$ cat src/rtl/rank_filter_pkg.sv
// Shared constants for the rank filter engine: FSM state encodings and result mode selectors.
package rank_filter_pkg;

    localparam logic [2:0] S_IDLE  = 3'd0;
    localparam logic [2:0] S_REQ   = 3'd1;
    localparam logic [2:0] S_WAIT  = 3'd2;
    localparam logic [2:0] S_CAP   = 3'd3;
    localparam logic [2:0] S_CMP   = 3'd4;
    localparam logic [2:0] S_WRITE = 3'd5;
    localparam logic [2:0] S_FIN   = 3'd6;

    localparam logic [1:0] MODE_MEDIAN = 2'b00;
    localparam logic [1:0] MODE_MIN    = 2'b01;
    localparam logic [1:0] MODE_MAX    = 2'b10;
    localparam logic [1:0] MODE_RANK   = 2'b11;

endpackage

$ cat src/rtl/rank_sort_array.sv
// Window register array: sample capture port, one compare-exchange per cycle, all entries tapped.
module rank_sort_array #(
    parameter int D_WIDTH = 8,
    parameter int R_WIDTH = 3
) (
    input  logic                                Clk,
    input  logic                                Rst,
    input  logic                                wr_en,
    input  logic [R_WIDTH-1:0]                  wr_idx,
    input  logic [D_WIDTH-1:0]                  wr_data,
    input  logic                                cx_en,
    input  logic [R_WIDTH-1:0]                  cx_l,
    input  logic [R_WIDTH-1:0]                  cx_k,
    output logic [2**R_WIDTH-1:0][D_WIDTH-1:0]  taps
);

    localparam int N = 2**R_WIDTH;

    logic [N-1:0][D_WIDTH-1:0] arr_q;

    // Unsigned compare; the swap happens in the same cycle the pair is examined.
    always_ff @(posedge Clk) begin
        if (Rst) begin
            arr_q <= '0;
        end else if (wr_en) begin
            arr_q[wr_idx] <= wr_data;
        end else if (cx_en && (arr_q[cx_l] > arr_q[cx_k])) begin
            arr_q[cx_l] <= arr_q[cx_k];
            arr_q[cx_k] <= arr_q[cx_l];
        end
    end

    assign taps = arr_q;

endmodule

$ cat src/rtl/rank_filter_engine.sv
// Block rank filter: reads N-sample windows from memory A, sorts each in place and writes
// one rank statistic (median/min/max/rank-k) per window to the result memory.
module rank_filter_engine
    import rank_filter_pkg::*;
#(
    parameter int D_WIDTH = 8,
    parameter int A_WIDTH = 8,
    parameter int R_WIDTH = 3,
    parameter int RD_LAT  = 2
) (
    input  logic                       Clk,
    input  logic                       Rst,
    input  logic                       Go,
    input  logic [1:0]                 Mode,
    input  logic [R_WIDTH-1:0]         Rank,
    output logic [A_WIDTH-1:0]         A_Addr,
    input  logic [D_WIDTH-1:0]         A_Data,
    output logic                       A_RW,
    output logic                       A_EN,
    output logic [A_WIDTH-R_WIDTH-1:0] Out_Addr,
    output logic [D_WIDTH-1:0]         Out_Data,
    output logic                       Out_RW,
    output logic                       Out_EN,
    output logic                       Busy,
    output logic                       Done
);

    localparam int N     = 2**R_WIDTH;
    localparam int J_W   = A_WIDTH - R_WIDTH;
    localparam int WAIT_W = (RD_LAT > 2) ? $clog2(RD_LAT) : 1;

    logic [2:0]           state_q;
    logic [1:0]           mode_q;
    logic [R_WIDTH-1:0]   rank_q;
    logic [A_WIDTH-1:0]   i_q;
    logic [J_W-1:0]       j_q;
    logic [R_WIDTH-1:0]   m_q;
    logic [R_WIDTH-1:0]   l_q;
    logic [R_WIDTH-1:0]   k_q;
    logic [WAIT_W-1:0]    wait_q;

    logic [N-1:0][D_WIDTH-1:0] taps;
    logic [D_WIDTH:0]          median_sum;
    logic [D_WIDTH-1:0]        result;

    rank_sort_array #(
        .D_WIDTH (D_WIDTH),
        .R_WIDTH (R_WIDTH)
    ) u_sort (
        .Clk     (Clk),
        .Rst     (Rst),
        .wr_en   (state_q == S_CAP),
        .wr_idx  (m_q),
        .wr_data (A_Data),
        .cx_en   (state_q == S_CMP),
        .cx_l    (l_q),
        .cx_k    (k_q),
        .taps    (taps)
    );

    always_ff @(posedge Clk) begin
        if (Rst) begin
            state_q <= S_IDLE;
            mode_q  <= '0;
            rank_q  <= '0;
            i_q     <= '0;
            j_q     <= '0;
            m_q     <= '0;
            l_q     <= '0;
            k_q     <= '0;
            wait_q  <= '0;
        end else begin
            case (state_q)
                S_IDLE: begin
                    if (Go) begin
                        mode_q  <= Mode;
                        rank_q  <= Rank;
                        i_q     <= '0;
                        j_q     <= '0;
                        m_q     <= '0;
                        state_q <= S_REQ;
                    end
                end
                S_REQ: begin
                    wait_q  <= '0;
                    state_q <= (RD_LAT > 1) ? S_WAIT : S_CAP;
                end
                S_WAIT: begin
                    if (wait_q == WAIT_W'(RD_LAT - 2)) state_q <= S_CAP;
                    else wait_q <= wait_q + 1'b1;
                end
                S_CAP: begin
                    m_q <= m_q + 1'b1;
                    i_q <= i_q + 1'b1;
                    if (m_q == R_WIDTH'(N - 1)) begin
                        l_q     <= '0;
                        k_q     <= R_WIDTH'(1);
                        state_q <= S_CMP;
                    end else begin
                        state_q <= S_REQ;
                    end
                end
                S_CMP: begin
                    if (k_q == R_WIDTH'(N - 1)) begin
                        // Final pair (N-2, N-1) closes the N(N-1)/2 sweep.
                        if (l_q == R_WIDTH'(N - 2)) state_q <= S_WRITE;
                        l_q <= l_q + 1'b1;
                        k_q <= l_q + R_WIDTH'(2);
                    end else begin
                        k_q <= k_q + 1'b1;
                    end
                end
                S_WRITE: begin
                    j_q     <= j_q + 1'b1;
                    m_q     <= '0;
                    state_q <= (j_q == {J_W{1'b1}}) ? S_FIN : S_REQ;
                end
                S_FIN:   state_q <= S_IDLE;
                default: state_q <= S_IDLE;
            endcase
        end
    end

    // Extra carry bit keeps the two-sample sum from wrapping before the halving shift.
    always_comb begin
        median_sum = {1'b0, taps[N/2-1]} + {1'b0, taps[N/2]};
        result     = '0;
        case (mode_q)
            MODE_MEDIAN: result = median_sum[D_WIDTH:1];
            MODE_MIN:    result = taps[0];
            MODE_MAX:    result = taps[N-1];
            MODE_RANK:   result = taps[rank_q];
            default:     result = '0;
        endcase
    end

    always_comb begin
        A_RW     = 1'b0;
        A_EN     = (state_q == S_REQ);
        A_Addr   = (state_q == S_REQ) ? i_q : '0;
        Out_EN   = (state_q == S_WRITE);
        Out_RW   = (state_q == S_WRITE);
        Out_Addr = (state_q == S_WRITE) ? j_q : '0;
        Out_Data = (state_q == S_WRITE) ? result : '0;
        Done     = (state_q == S_FIN);
        Busy     = (state_q != S_IDLE);
    end

endmodule

$ cat config.mk
export PLATFORM = ihp-sg13g2
export DESIGN_NAME = rank_filter_engine
export DESIGN_NICKNAME = d
export VERILOG_FILES = /design/src/rtl/rank_filter_pkg.sv /design/src/rtl/rank_sort_array.sv /design/src/rtl/rank_filter_engine.sv
export SDC_FILE = /design/constraint.sdc
export NUM_CORES = 1
export LEC_CHECK = 0
export BUFFER_PORTS_ARGS = -buffer_cell sg13g2_buf_2
export CAP_MARGIN = 20
export CORE_ASPECT_RATIO = 1.1
export CORE_UTILIZATION = 45
export CTS_BUF_LIST = sg13g2_buf_8
export DETAILED_ROUTE_END_ITERATION = 10
export GPL_TIMING_DRIVEN = 0
export PLACE_DENSITY_LB_ADDON = 0.2
export SLEW_MARGIN = 20
export SYNTH_ARGS = -nofsm -noshare
export SYNTH_HDL_FRONTEND = slang
export SYNTH_SLANG_ARGS = --single-unit
export TNS_END_PERCENT = 20
$ cat constraint.sdc
create_clock -name Clk -period 5.35 [get_ports Clk]
set_clock_uncertainty 0.1 [all_clocks]
set_input_delay 0.535 -clock Clk [delete_from_list [all_inputs] [get_ports Clk]]
set_output_delay 0.535 -clock Clk [all_outputs]
set_load 0.1 [all_outputs]
==> impl_metrics.json, run 1 <==
{
  "tightest_slew_ps": 553,
  "final_nets": 1355,
  "stdcell_count": 1339,
  "drive_gt1_share_pct": 8.14,
  "p_leak_nw": 1100,
  "powerDensity_mw_per_mm2": 88.7,
  "period_minus_slack_ps": 3220,
  "yosysSeqAreaShare_pct": 29.3,
  "outcome": "finished, violations left",
  "route.vias.total": 9547,
  "holdPathStages": 2,
  "grt_pass1_vias": 9188,
  "dp_slack_ps": 2240,
  "die_h_um": 231,
  "fmax_mhz": 311,
  "ctsHoldBuffers": 0,
  "worstSetupPathType": "register to register",
  "crit_path_start_kind": "register",
  "antenna_found_initial": 0,
  "place_hpwl_um": 39200,
  "pin_count": 43,
  "crit_path_cell_trace": "buf_8 -> buf_16 -> buf_1 -> buf_2 -> buf_1 -> inv_1 -> a221oi_1 -> o21ai_1 -> buf_2 -> buf_1 -> xnor2_1 -> nand3b_1 -> nor4_2 -> buf_4 -> buf_1 -> nor3_1 -> a21oi_1 -> buf_4 -> mux2_1",
  "drt_iter0_drc": 1049,
  "critical_path_required_ps": 5370,
  "num_rows": 51,
  "mostFrequentLayoutCell": "buf_1",
  "cp-end-kind": "register",
  "fin_ws_ps": 2130,
  "initial_utilization_pct": 45.9,
  "gp_congestion": 0.562,
  "max_stage_delay_ps": 230,
  "rsz0062_at_grt": "false",
  "min_to": "i_q[6]",
  "cp_top_family": "buffers and inverters",
  "arrival_ps": 3240,
  "synth_top_flop_cell": "dfrbpq_1",
  "clk_latency_ps": 240,
  "cts_resized": 0,
  "clock-sinks": 94,
  "max_slew_margin_pct": 78.0,
  "drc_errors": 0,
  "setup_viol": 0,
  "drt_wl_total_um": 48400,
  "finalHoldViolCount": 0,
  "cts.root.buffer_cell": "buf_8",
  "min_from": "i_q[6]",
  "hp-class": "register to register",
  "n_antenna_cell": 0,
  "cts_setup_buffers": 0,
  "globalRouteTotalUtil_pct": 13.0,
  "avgSynthCellArea_um2": 14.2,
  "violations": "max-fanout violations",
  "rr_endpoint": "u_sort.taps[40]",
  "vdd.ir_drop.worst_mv": 2.02,
  "cts-buffers-inserted": 17,
  "crit_fanout": 8,
  "path_buf_inv": 11,
  "synth.distinct_cells": 40,
  "slew_viol_final": 0,
  "yosysWarningCount": 1,
  "rr_startpoint": "l_q[1]",
  "portBuffers": 32,
  "cts_tree": "built",
  "wl_per_cell_um": 36.1,
  "period_share_pct": 60.2,
  "netlist_area_mm2": 0.0157,
  "drt_pass1_iterations": 5,
  "slowest_stage": "buf_1",
  "dp.cells": 1320,
  "final_cell_mix": "buf_1, nor2_1, a22oi_1",
  "synthCells": 1109,
  "area_growth_pct": 12.7,
  "clk_path_buf_depth": 2,
  "tap_cells": 0,
  "ant_nets": 0,
  "core_area_mm2": 0.0342,
  "drv_fanout": 1,
  "grt_pass1_wl_um": 70200,
  "grt_remaining_overflow": 0,
  "r2r_slack_ps": 2130,
  "finalSetupTns_ps": 0,
  "clk_pin_slew_ps": 30,
  "htreeDepth": 4,
  "ys_ff_latch": 94,
  "worst_path_most_repeated_cell": "buf_1",
  "worst_r2r_path_depth": 19,
  "grt_max_degree": 17,
  "routed_via_density": 7.13,
  "cap_violations": 0,
  "die_x_um": 213,
  "die-area_mm2": 0.0493,
  "fillCellCount": 2038
}
[synth_stat cells (3+ instances only)]
cell type	count	share of area [%]
nand2_1	92	4.2
nand3_1	23	1.3
mux2_1	77	8.9
nand3b_1	5	0.40
dfrbpq_1	94	29
nor4_2	4	0.55
inv_1	42	1.5
a21oi_1	56	3.2
buf_8	10	1.5
nor4_1	4	0.28
a21o_1	14	1.1
nor2b_1	73	4.2
buf_4	14	1.3
buf_2	18	1.0
and2_1	39	2.2
a221oi_1	33	3.0
o21ai_1	66	3.8
mux4_1	33	8.0
nand2b_1	10	0.58
nor2_1	124	5.7
nor3_1	25	1.4
xor2_1	6	0.55
buf_1	94	4.3
xnor2_1	14	1.3
nor2b_2	3	0.24
a22oi_1	114	7.9
[worst max path at each step]
stage	startpoint	endpoint	slack, ps	depth (start not counted)
2_1_floorplan	rank_q[0]	Out_Data[6]	2570	7
3_3_place_gp	u_sort.taps[25]	Out_Data[5]	2880	11
3_5_place_dp	l_q[1]	u_sort.taps[40]	2240	19
4_1_cts	l_q[1]	u_sort.taps[40]	2210	19
5_1_grt	l_q[1]	u_sort.taps[40]	2000	19
6_report	l_q[1]	u_sort.taps[40]	2130	19
[registers in the layout, indices dropped and copies added, names as in the netlist]
register / count
i_q: 8
k_q: 3
j_q: 5
rank_q: 3
mode_q: 2
state_q: 3
l_q: 3
u_sort.taps: 64
m_q: 3
[cell type report]
type / count / area, µm² / share of cell area [%]
buffer: 138 / 1380 / 7.76
clock inverter: 2 / 10.9 / 0.0614
tie: 95 / 689 / 3.89
inverter: 44 / 243 / 1.37
timing repair buffer: 118 / 914 / 5.16
sequential: 94 / 4600 / 26.0
clock buffer: 17 / 401 / 2.26
multi-input combinational: 831 / 9490 / 53.5
[tightest hold or removal path, stage by stage, from the launching register on]
cell and delay [ps]:
dfrbpq_1 200, a21oi_1 50, nor3_1 30
[logic make-up (layout without fill, tap and decap cells)]
logic type             Yosys count  count (layout)  synth area share [%]
multiplexers                   110             110                  16.9
XOR/XNOR                        20              20                  1.85
AND/OR/NAND/NOR                416             416                  22.3
flip-flops                      94              94                  29.3
other                            2              95                0.0923
buffers and inverters          182             319                  10.3
AO/OA/AOI/OAI                  285             285                  19.3
[routing by layer]
layer / up-vias / GRT usage [%] / wire length, µm
Metal1: 4402 / - / -
Metal2: 4478 / 30.1 / 20600
Metal3: 613 / 20.8 / 21500
Metal4: 54 / 1.68 / 5760
Metal5: - / 0.200 / 499
[where the power goes]
part | internal (mW) | switching, mW
Sequential | 0.959 | 0.00395
Clock | 0.233 | 0.188
Combinational | 0.0719 | 0.116
[stage by stage]
stage	utilization [%]	hold WS (ps)	power [mW]	cell area (µm²)
after floorplan	-	184	1.10	16400
after global placement	48.8	201	1.14	16700
after detailed placement	50.6	205	1.16	17300
after CTS	51.8	213	1.58	17700
after global routing	51.8	232	1.62	17700
final	51.8	215	1.57	17700
Note: power is estimated with default switching activity, not from simulation.
==> run 2, diff against run 1 <==
clock period = 2.7 ns   (was 5.35 ns; I/O delays follow)
==> run 2 against run 1 <==
Effect of this change:
- the run still ends with max-fanout violations unresolved
- global-route usage about the same
- sequential power up 98%
- utilization up 0.83 points
- maximum frequency up 21%
- design area up 1.6%
- critical path depth down 3
- cell count up 0.75%
- die area unchanged
- combinational power up 110%
- sequential share of layout area down 0.41 points
==> impl_metrics.json, run 2 (synthesis gave the netlist of run 1 again) <==
{
  "grt_pass1_vias": 9190,
  "die_x_um": 213,
  "cts_tree": "built",
  "die_h_um": 231,
  "portBuffers": 32,
  "powerDensity_mw_per_mm2": 174,
  "vdd.ir_drop.worst_mv": 4.79,
  "route.vias.total": 9579,
  "mostFrequentLayoutCell": "buf_1",
  "violations": "max-fanout violations",
  "place_hpwl_um": 39200,
  "pin_count": 43,
  "drive_gt1_share_pct": 10.8,
  "arrival_ps": 2680,
  "drt_iter0_drc": 1049,
  "max_stage_delay_ps": 280,
  "routed_via_density": 7.10,
  "grt_remaining_overflow": 0,
  "critical_path_required_ps": 2720,
  "fmax_mhz": 376,
  "clock-sinks": 94,
  "initial_utilization_pct": 45.9,
  "p_leak_nw": 1090,
  "drv_fanout": 1,
  "slew_viol_final": 0,
  "clk_path_buf_depth": 2,
  "worstSetupPathType": "register to register",
  "drt_pass1_iterations": 5,
  "tap_cells": 0,
  "antenna_found_initial": 0,
  "drc_errors": 0,
  "finalHoldViolCount": 0,
  "ant_nets": 0,
  "hp-class": "input port to register",
  "drt_wl_total_um": 48500,
  "tightest_slew_ps": 531,
  "die-area_mm2": 0.0493,
  "crit_path_start_kind": "register",
  "core_area_mm2": 0.0342,
  "n_antenna_cell": 0,
  "num_rows": 51,
  "period_minus_slack_ps": 2660,
  "wl_per_cell_um": 36.0,
  "setup_viol": 0,
  "clk_latency_ps": 240,
  "period_share_pct": 98.5,
  "cts-buffers-inserted": 17,
  "regArea_mm2": 0.00460,
  "slowest_stage": "o21ai_1",
  "whs_ps": 102,
  "clk_pin_slew_ps": 30,
  "cts.root.buffer_cell": "buf_8",
  "fillCellCount": 2016,
  "grt_max_degree": 17,
  "final_nets": 1365,
  "max_slew_margin_pct": 78.8,
  "outcome": "finished, violations left",
  "htreeDepth": 4,
  "path_buf_inv": 8,
  "finalSetupTns_ps": 0,
  "grt_pass1_wl_um": 70300,
  "cp_top_family": "compound AO/OA/AOI/OAI gates",
  "globalRouteTotalUtil_pct": 13.0,
  "multiInputGateArea_mm2": 0.00951,
  "cp-end-kind": "register",
  "largest_reg_flops": 64,
  "area_growth_pct": 14.5,
  "cap_violations": 0,
  "crit_path_cell_trace": "buf_2 -> buf_8 -> buf_2 -> inv_2 -> buf_2 -> a221oi_1 -> a21o_1 -> nand2_1 -> buf_2 -> buf_1 -> a221oi_1 -> nor4_2 -> a21o_1 -> buf_4 -> o21ai_1 -> mux2_1",
  "final_cell_mix": "buf_1, nor2_1, a22oi_1",
  "worst_path_most_repeated_cell": "buf_2",
  "crit_fanout": 8,
  "gp_congestion": 0.562
}
==> run 2: cell count changes in the layout (fill, tap and decap cells not counted) <==
cell	change
buf_1	-23
a21oi_1	-2
nor2b_1	-2
buf_8	+5
buf_2	+17
nor2b_2	+2
a21oi_2	+2
buf_4	+11
==> run 2: worst register-to-register path, stage by stage (launching register included) <==
cell	delay, ps
dfrbpq_1	170
buf_2	100
buf_8	90
buf_2	140
inv_2	70
buf_2	150
a221oi_1	170
a21o_1	140
nand2_1	60
buf_2	100
buf_1	170
a221oi_1	220
nor4_2	100
a21o_1	150
buf_4	100
o21ai_1	280
mux2_1	230
==> run 2: report_power, final <==
group	internal, mW	switching [mW]	total (mW)
Combinational	0.160	0.239	0.400
Sequential	1.90	0.00787	1.91
Clock	0.461	0.373	0.835
Total	2.52	0.620	3.14
==> run 2: layout make-up <==
cell class	count	share of cell area [%]
multi-input combinational	831	52.8
sequential	94	25.6
buffer	138	7.88
timing repair buffer	128	6.30
tie	95	3.83
clock buffer	17	2.23
inverter	44	1.35
clock inverter	2	0.0604
==> run 2: path summary, 6_finish.rpt <==
| path | startpoint | end | slack, ps | depth (start not counted) |
|---|---|---|---|---|
| setup reg to reg | k_q[0] | u_sort.taps[62] | 40 | 16 |
| setup / recovery | k_q[0] | u_sort.taps[62] | 40 | 16 |
| hold / removal | Rank[1] | rank_q[1] | 100 | 3 |
| hold reg to reg | i_q[6] | i_q[6] | 220 | 2 |
==> run 2: timing repair <==
| item | 4_1_cts | 5_1_grt |
|---|---|---|
| setup buffers | 5 | 5 |
| hold buffers | 0 | 0 |
| pin swaps | 4 | 13 |
| setup endpoints to repair | 64 | 66 |
| resized for setup | 29 | 28 |
==> run 2: layer usage <==
metal / vias up / wire length, µm / global-route usage (%)
Metal1: 4413 / - / -
Metal2: 4422 / 20200 / 30.0
Metal3: 702 / 21500 / 20.8
Metal4: 42 / 6500 / 1.87
Metal5: - / 413 / 0.200
==> run 2: through the flow <==
step | cells | worst slack, ps | power [mW] | utilization [%] | instance area (µm²)
6_report | 1349 | 39.2 | 3.14 | 52.6 | 18000
5_1_grt | 1349 | -23.4 | 3.23 | 52.6 | 18000
4_1_cts | 1344 | 15.0 | 3.13 | 52.1 | 17800
3_5_place_dp | 1320 | -410 | 2.29 | 50.6 | 17300
3_3_place_gp | 1234 | 301 | 2.26 | 48.8 | 16700
2_1_floorplan | 1202 | 181 | 2.18 | - | 16400
==> run 3, diff against run 2 <==
CTS_BUF_LIST = sg13g2_buf_4   (was sg13g2_buf_8)
==> run 3 against run 2 <==
Effect of this change:
- the flow still finishes with violations (max-fanout violations)
- critical endpoint unchanged
- largest power group unchanged
- design area is 0.29% lower
- worst hold slack worse by 70 ps
- wire length is 0.15% higher
- register-to-register slack improved by 30 ps
- clock power shrank 32%
- combinational power grew 3%
- via count hardly changed
- total power decreased by 8.5%
==> impl_metrics.json, run 3 (synthesis gave the netlist of run 1 again) <==
{
  "outcome": "finished, violations left",
  "violations": "max-fanout violations",
  "pin_count": 43,
  "crit_path_cell_trace": "buf_8 -> buf_4 -> buf_2 -> buf_2 -> a221oi_1 -> o21ai_1 -> buf_2 -> buf_2 -> nand2b_1 -> nand3_1 -> buf_1 -> nor2b_1 -> a21o_1 -> buf_4 -> o21ai_1 -> mux2_1",
  "num_rows": 51,
  "area_growth_pct": 14.2,
  "hp-class": "input port to register",
  "setup_viol": 0,
  "critical_path_required_ps": 2790,
  "final_cell_mix": "buf_1, nor2_1, a22oi_1",
  "period_share_pct": 97.4,
  "worstSetupPathType": "register to register",
  "slowest_stage": "o21ai_1",
  "largest_reg_flops": 64,
  "ant_nets": 0,
  "die_x_um": 213,
  "p_leak_nw": 1090,
  "fin_ws_ps": 69.5,
  "clk_path_buf_depth": 2,
  "grt_remaining_overflow": 0,
  "drv_fanout": 1,
  "cts.root.buffer_cell": "buf_4",
  "gp_congestion": 0.562,
  "max_stage_delay_ps": 260,
  "crit_path_start_kind": "register",
  "initial_utilization_pct": 45.9,
  "finalHoldViolCount": 0,
  "globalRouteTotalUtil_pct": 13.0,
  "tap_cells": 0,
  "arrival_ps": 2720,
  "die_h_um": 231,
  "rsz0062_at_grt": "false",
  "drt_wl_total_um": 48600,
  "clock-sinks": 94,
  "clk_latency_ps": 320,
  "cts_tree": "built",
  "antenna_found_initial": 0,
  "drc_errors": 0,
  "grt_max_degree": 17,
  "clk_pin_slew_ps": 50,
  "routed_via_density": 7.07,
  "route.vias.total": 9576,
  "worst_path_most_repeated_cell": "buf_2",
  "n_antenna_cell": 0,
  "die-area_mm2": 0.0493,
  "fillCellCount": 2024,
  "mostFrequentLayoutCell": "buf_1",
  "portBuffers": 32,
  "drive_gt1_share_pct": 10.9,
  "final_nets": 1370,
  "drt_iter0_drc": 1142,
  "crit_fanout": 8,
  "slew_viol_final": 0,
  "drt_pass1_iterations": 6,
  "cts-buffers-inserted": 17,
  "tightest_slew_ps": 547,
  "powerDensity_mw_per_mm2": 160,
  "htreeDepth": 4,
  "vdd.ir_drop.worst_mv": 5.05,
  "place_hpwl_um": 39200,
  "grt_pass1_vias": 9184,
  "fmax_mhz": 380,
  "core_area_mm2": 0.0342,
  "wl_per_cell_um": 35.9,
  "cp-end-kind": "register",
  "dp_slack_ps": -410,
  "max_slew_margin_pct": 78.2,
  "cap_violations": 0,
  "period_minus_slack_ps": 2630,
  "grt_pass1_wl_um": 70200,
  "post-route-util_pct": 52.5
}
==> run 3: changes by cell type in the layout (fill, tap and decap cells not counted) <==
cell / change
buf_8: -16
buf_4: +19
dlygate4sd3_1: +4
buf_1: -1
buf_2: -1
==> run 3: critical path, delay by kind of cell (launching register included) <==
kind	cells	cell delay (ps)
buf+inv	8	1010
compound gates	4	660
simple gates	3	320
mux	1	230
flops	1	190
==> run 3: final timing paths <==
check,from,to,slack [ps],cells after the start
worst max register to register,l_q[0],u_sort.taps[62],70,16
worst min register to register,i_q[6],i_q[6],220,2
worst min-delay path,Rank[2],rank_q[2],30,3
worst max-delay path,l_q[0],u_sort.taps[62],70,16
==> run 3: what timing repair did <==
item / CTS / global route
endpoints found under the setup margin: 64 / 70
hold endpoints to repair: 0 / 4
hold buffers: 0 / 4
resized for setup: 29 / 32
setup buffers: 5 / 6
pin swaps: 5 / 10
==> run 3: per-stage QoR <==
stage               setup TNS (ps)  cells  instance area (µm²)  total power, mW  hold slack [ps]
floorplan                        0   1202                16400             2.18              184
global placement                 0   1234                16700             2.26              201
detailed placement          -16560   1320                17300             2.29              205
CTS                              0   1344                17700             2.85             9.85
global route                     0   1354                18000             2.96           0.0203
finish                           0   1354                18000             2.88             32.4
==> run 3: layer usage <==
| metal | routed length [µm] | up-vias | global-route usage, % | share of wire (%) |
|---|---|---|---|---|
| Metal1 | - | 4418 | - | - |
| Metal2 | 20500 | 4491 | 29.8 | 42 |
| Metal3 | 21600 | 619 | 20.9 | 44 |
| Metal4 | 6030 | 48 | 1.89 | 12 |
| Metal5 | 470 | - | 0.200 | 0.97 |
==> run 3: area by class of cell <==
cell class	count	area, µm²	share of cell area (%)
Clock inverter	2	10.9	0.0606
Tie cell	95	689	3.84
Clock buffer	17	247	1.37
Multi-Input combinational cell	831	9510	52.9
Sequential cell	94	4600	25.6
Inverter	44	243	1.35
Timing Repair Buffer	133	1230	6.87
Buffer	138	1420	7.92
==> run 3: power by group <==
group | total [mW] | internal, mW | switching [mW]
Sequential | 1.90 | 1.89 | 0.00802
Clock | 0.568 | 0.233 | 0.334
Combinational | 0.411 | 0.171 | 0.239
Total | 2.88 | 2.29 | 0.582
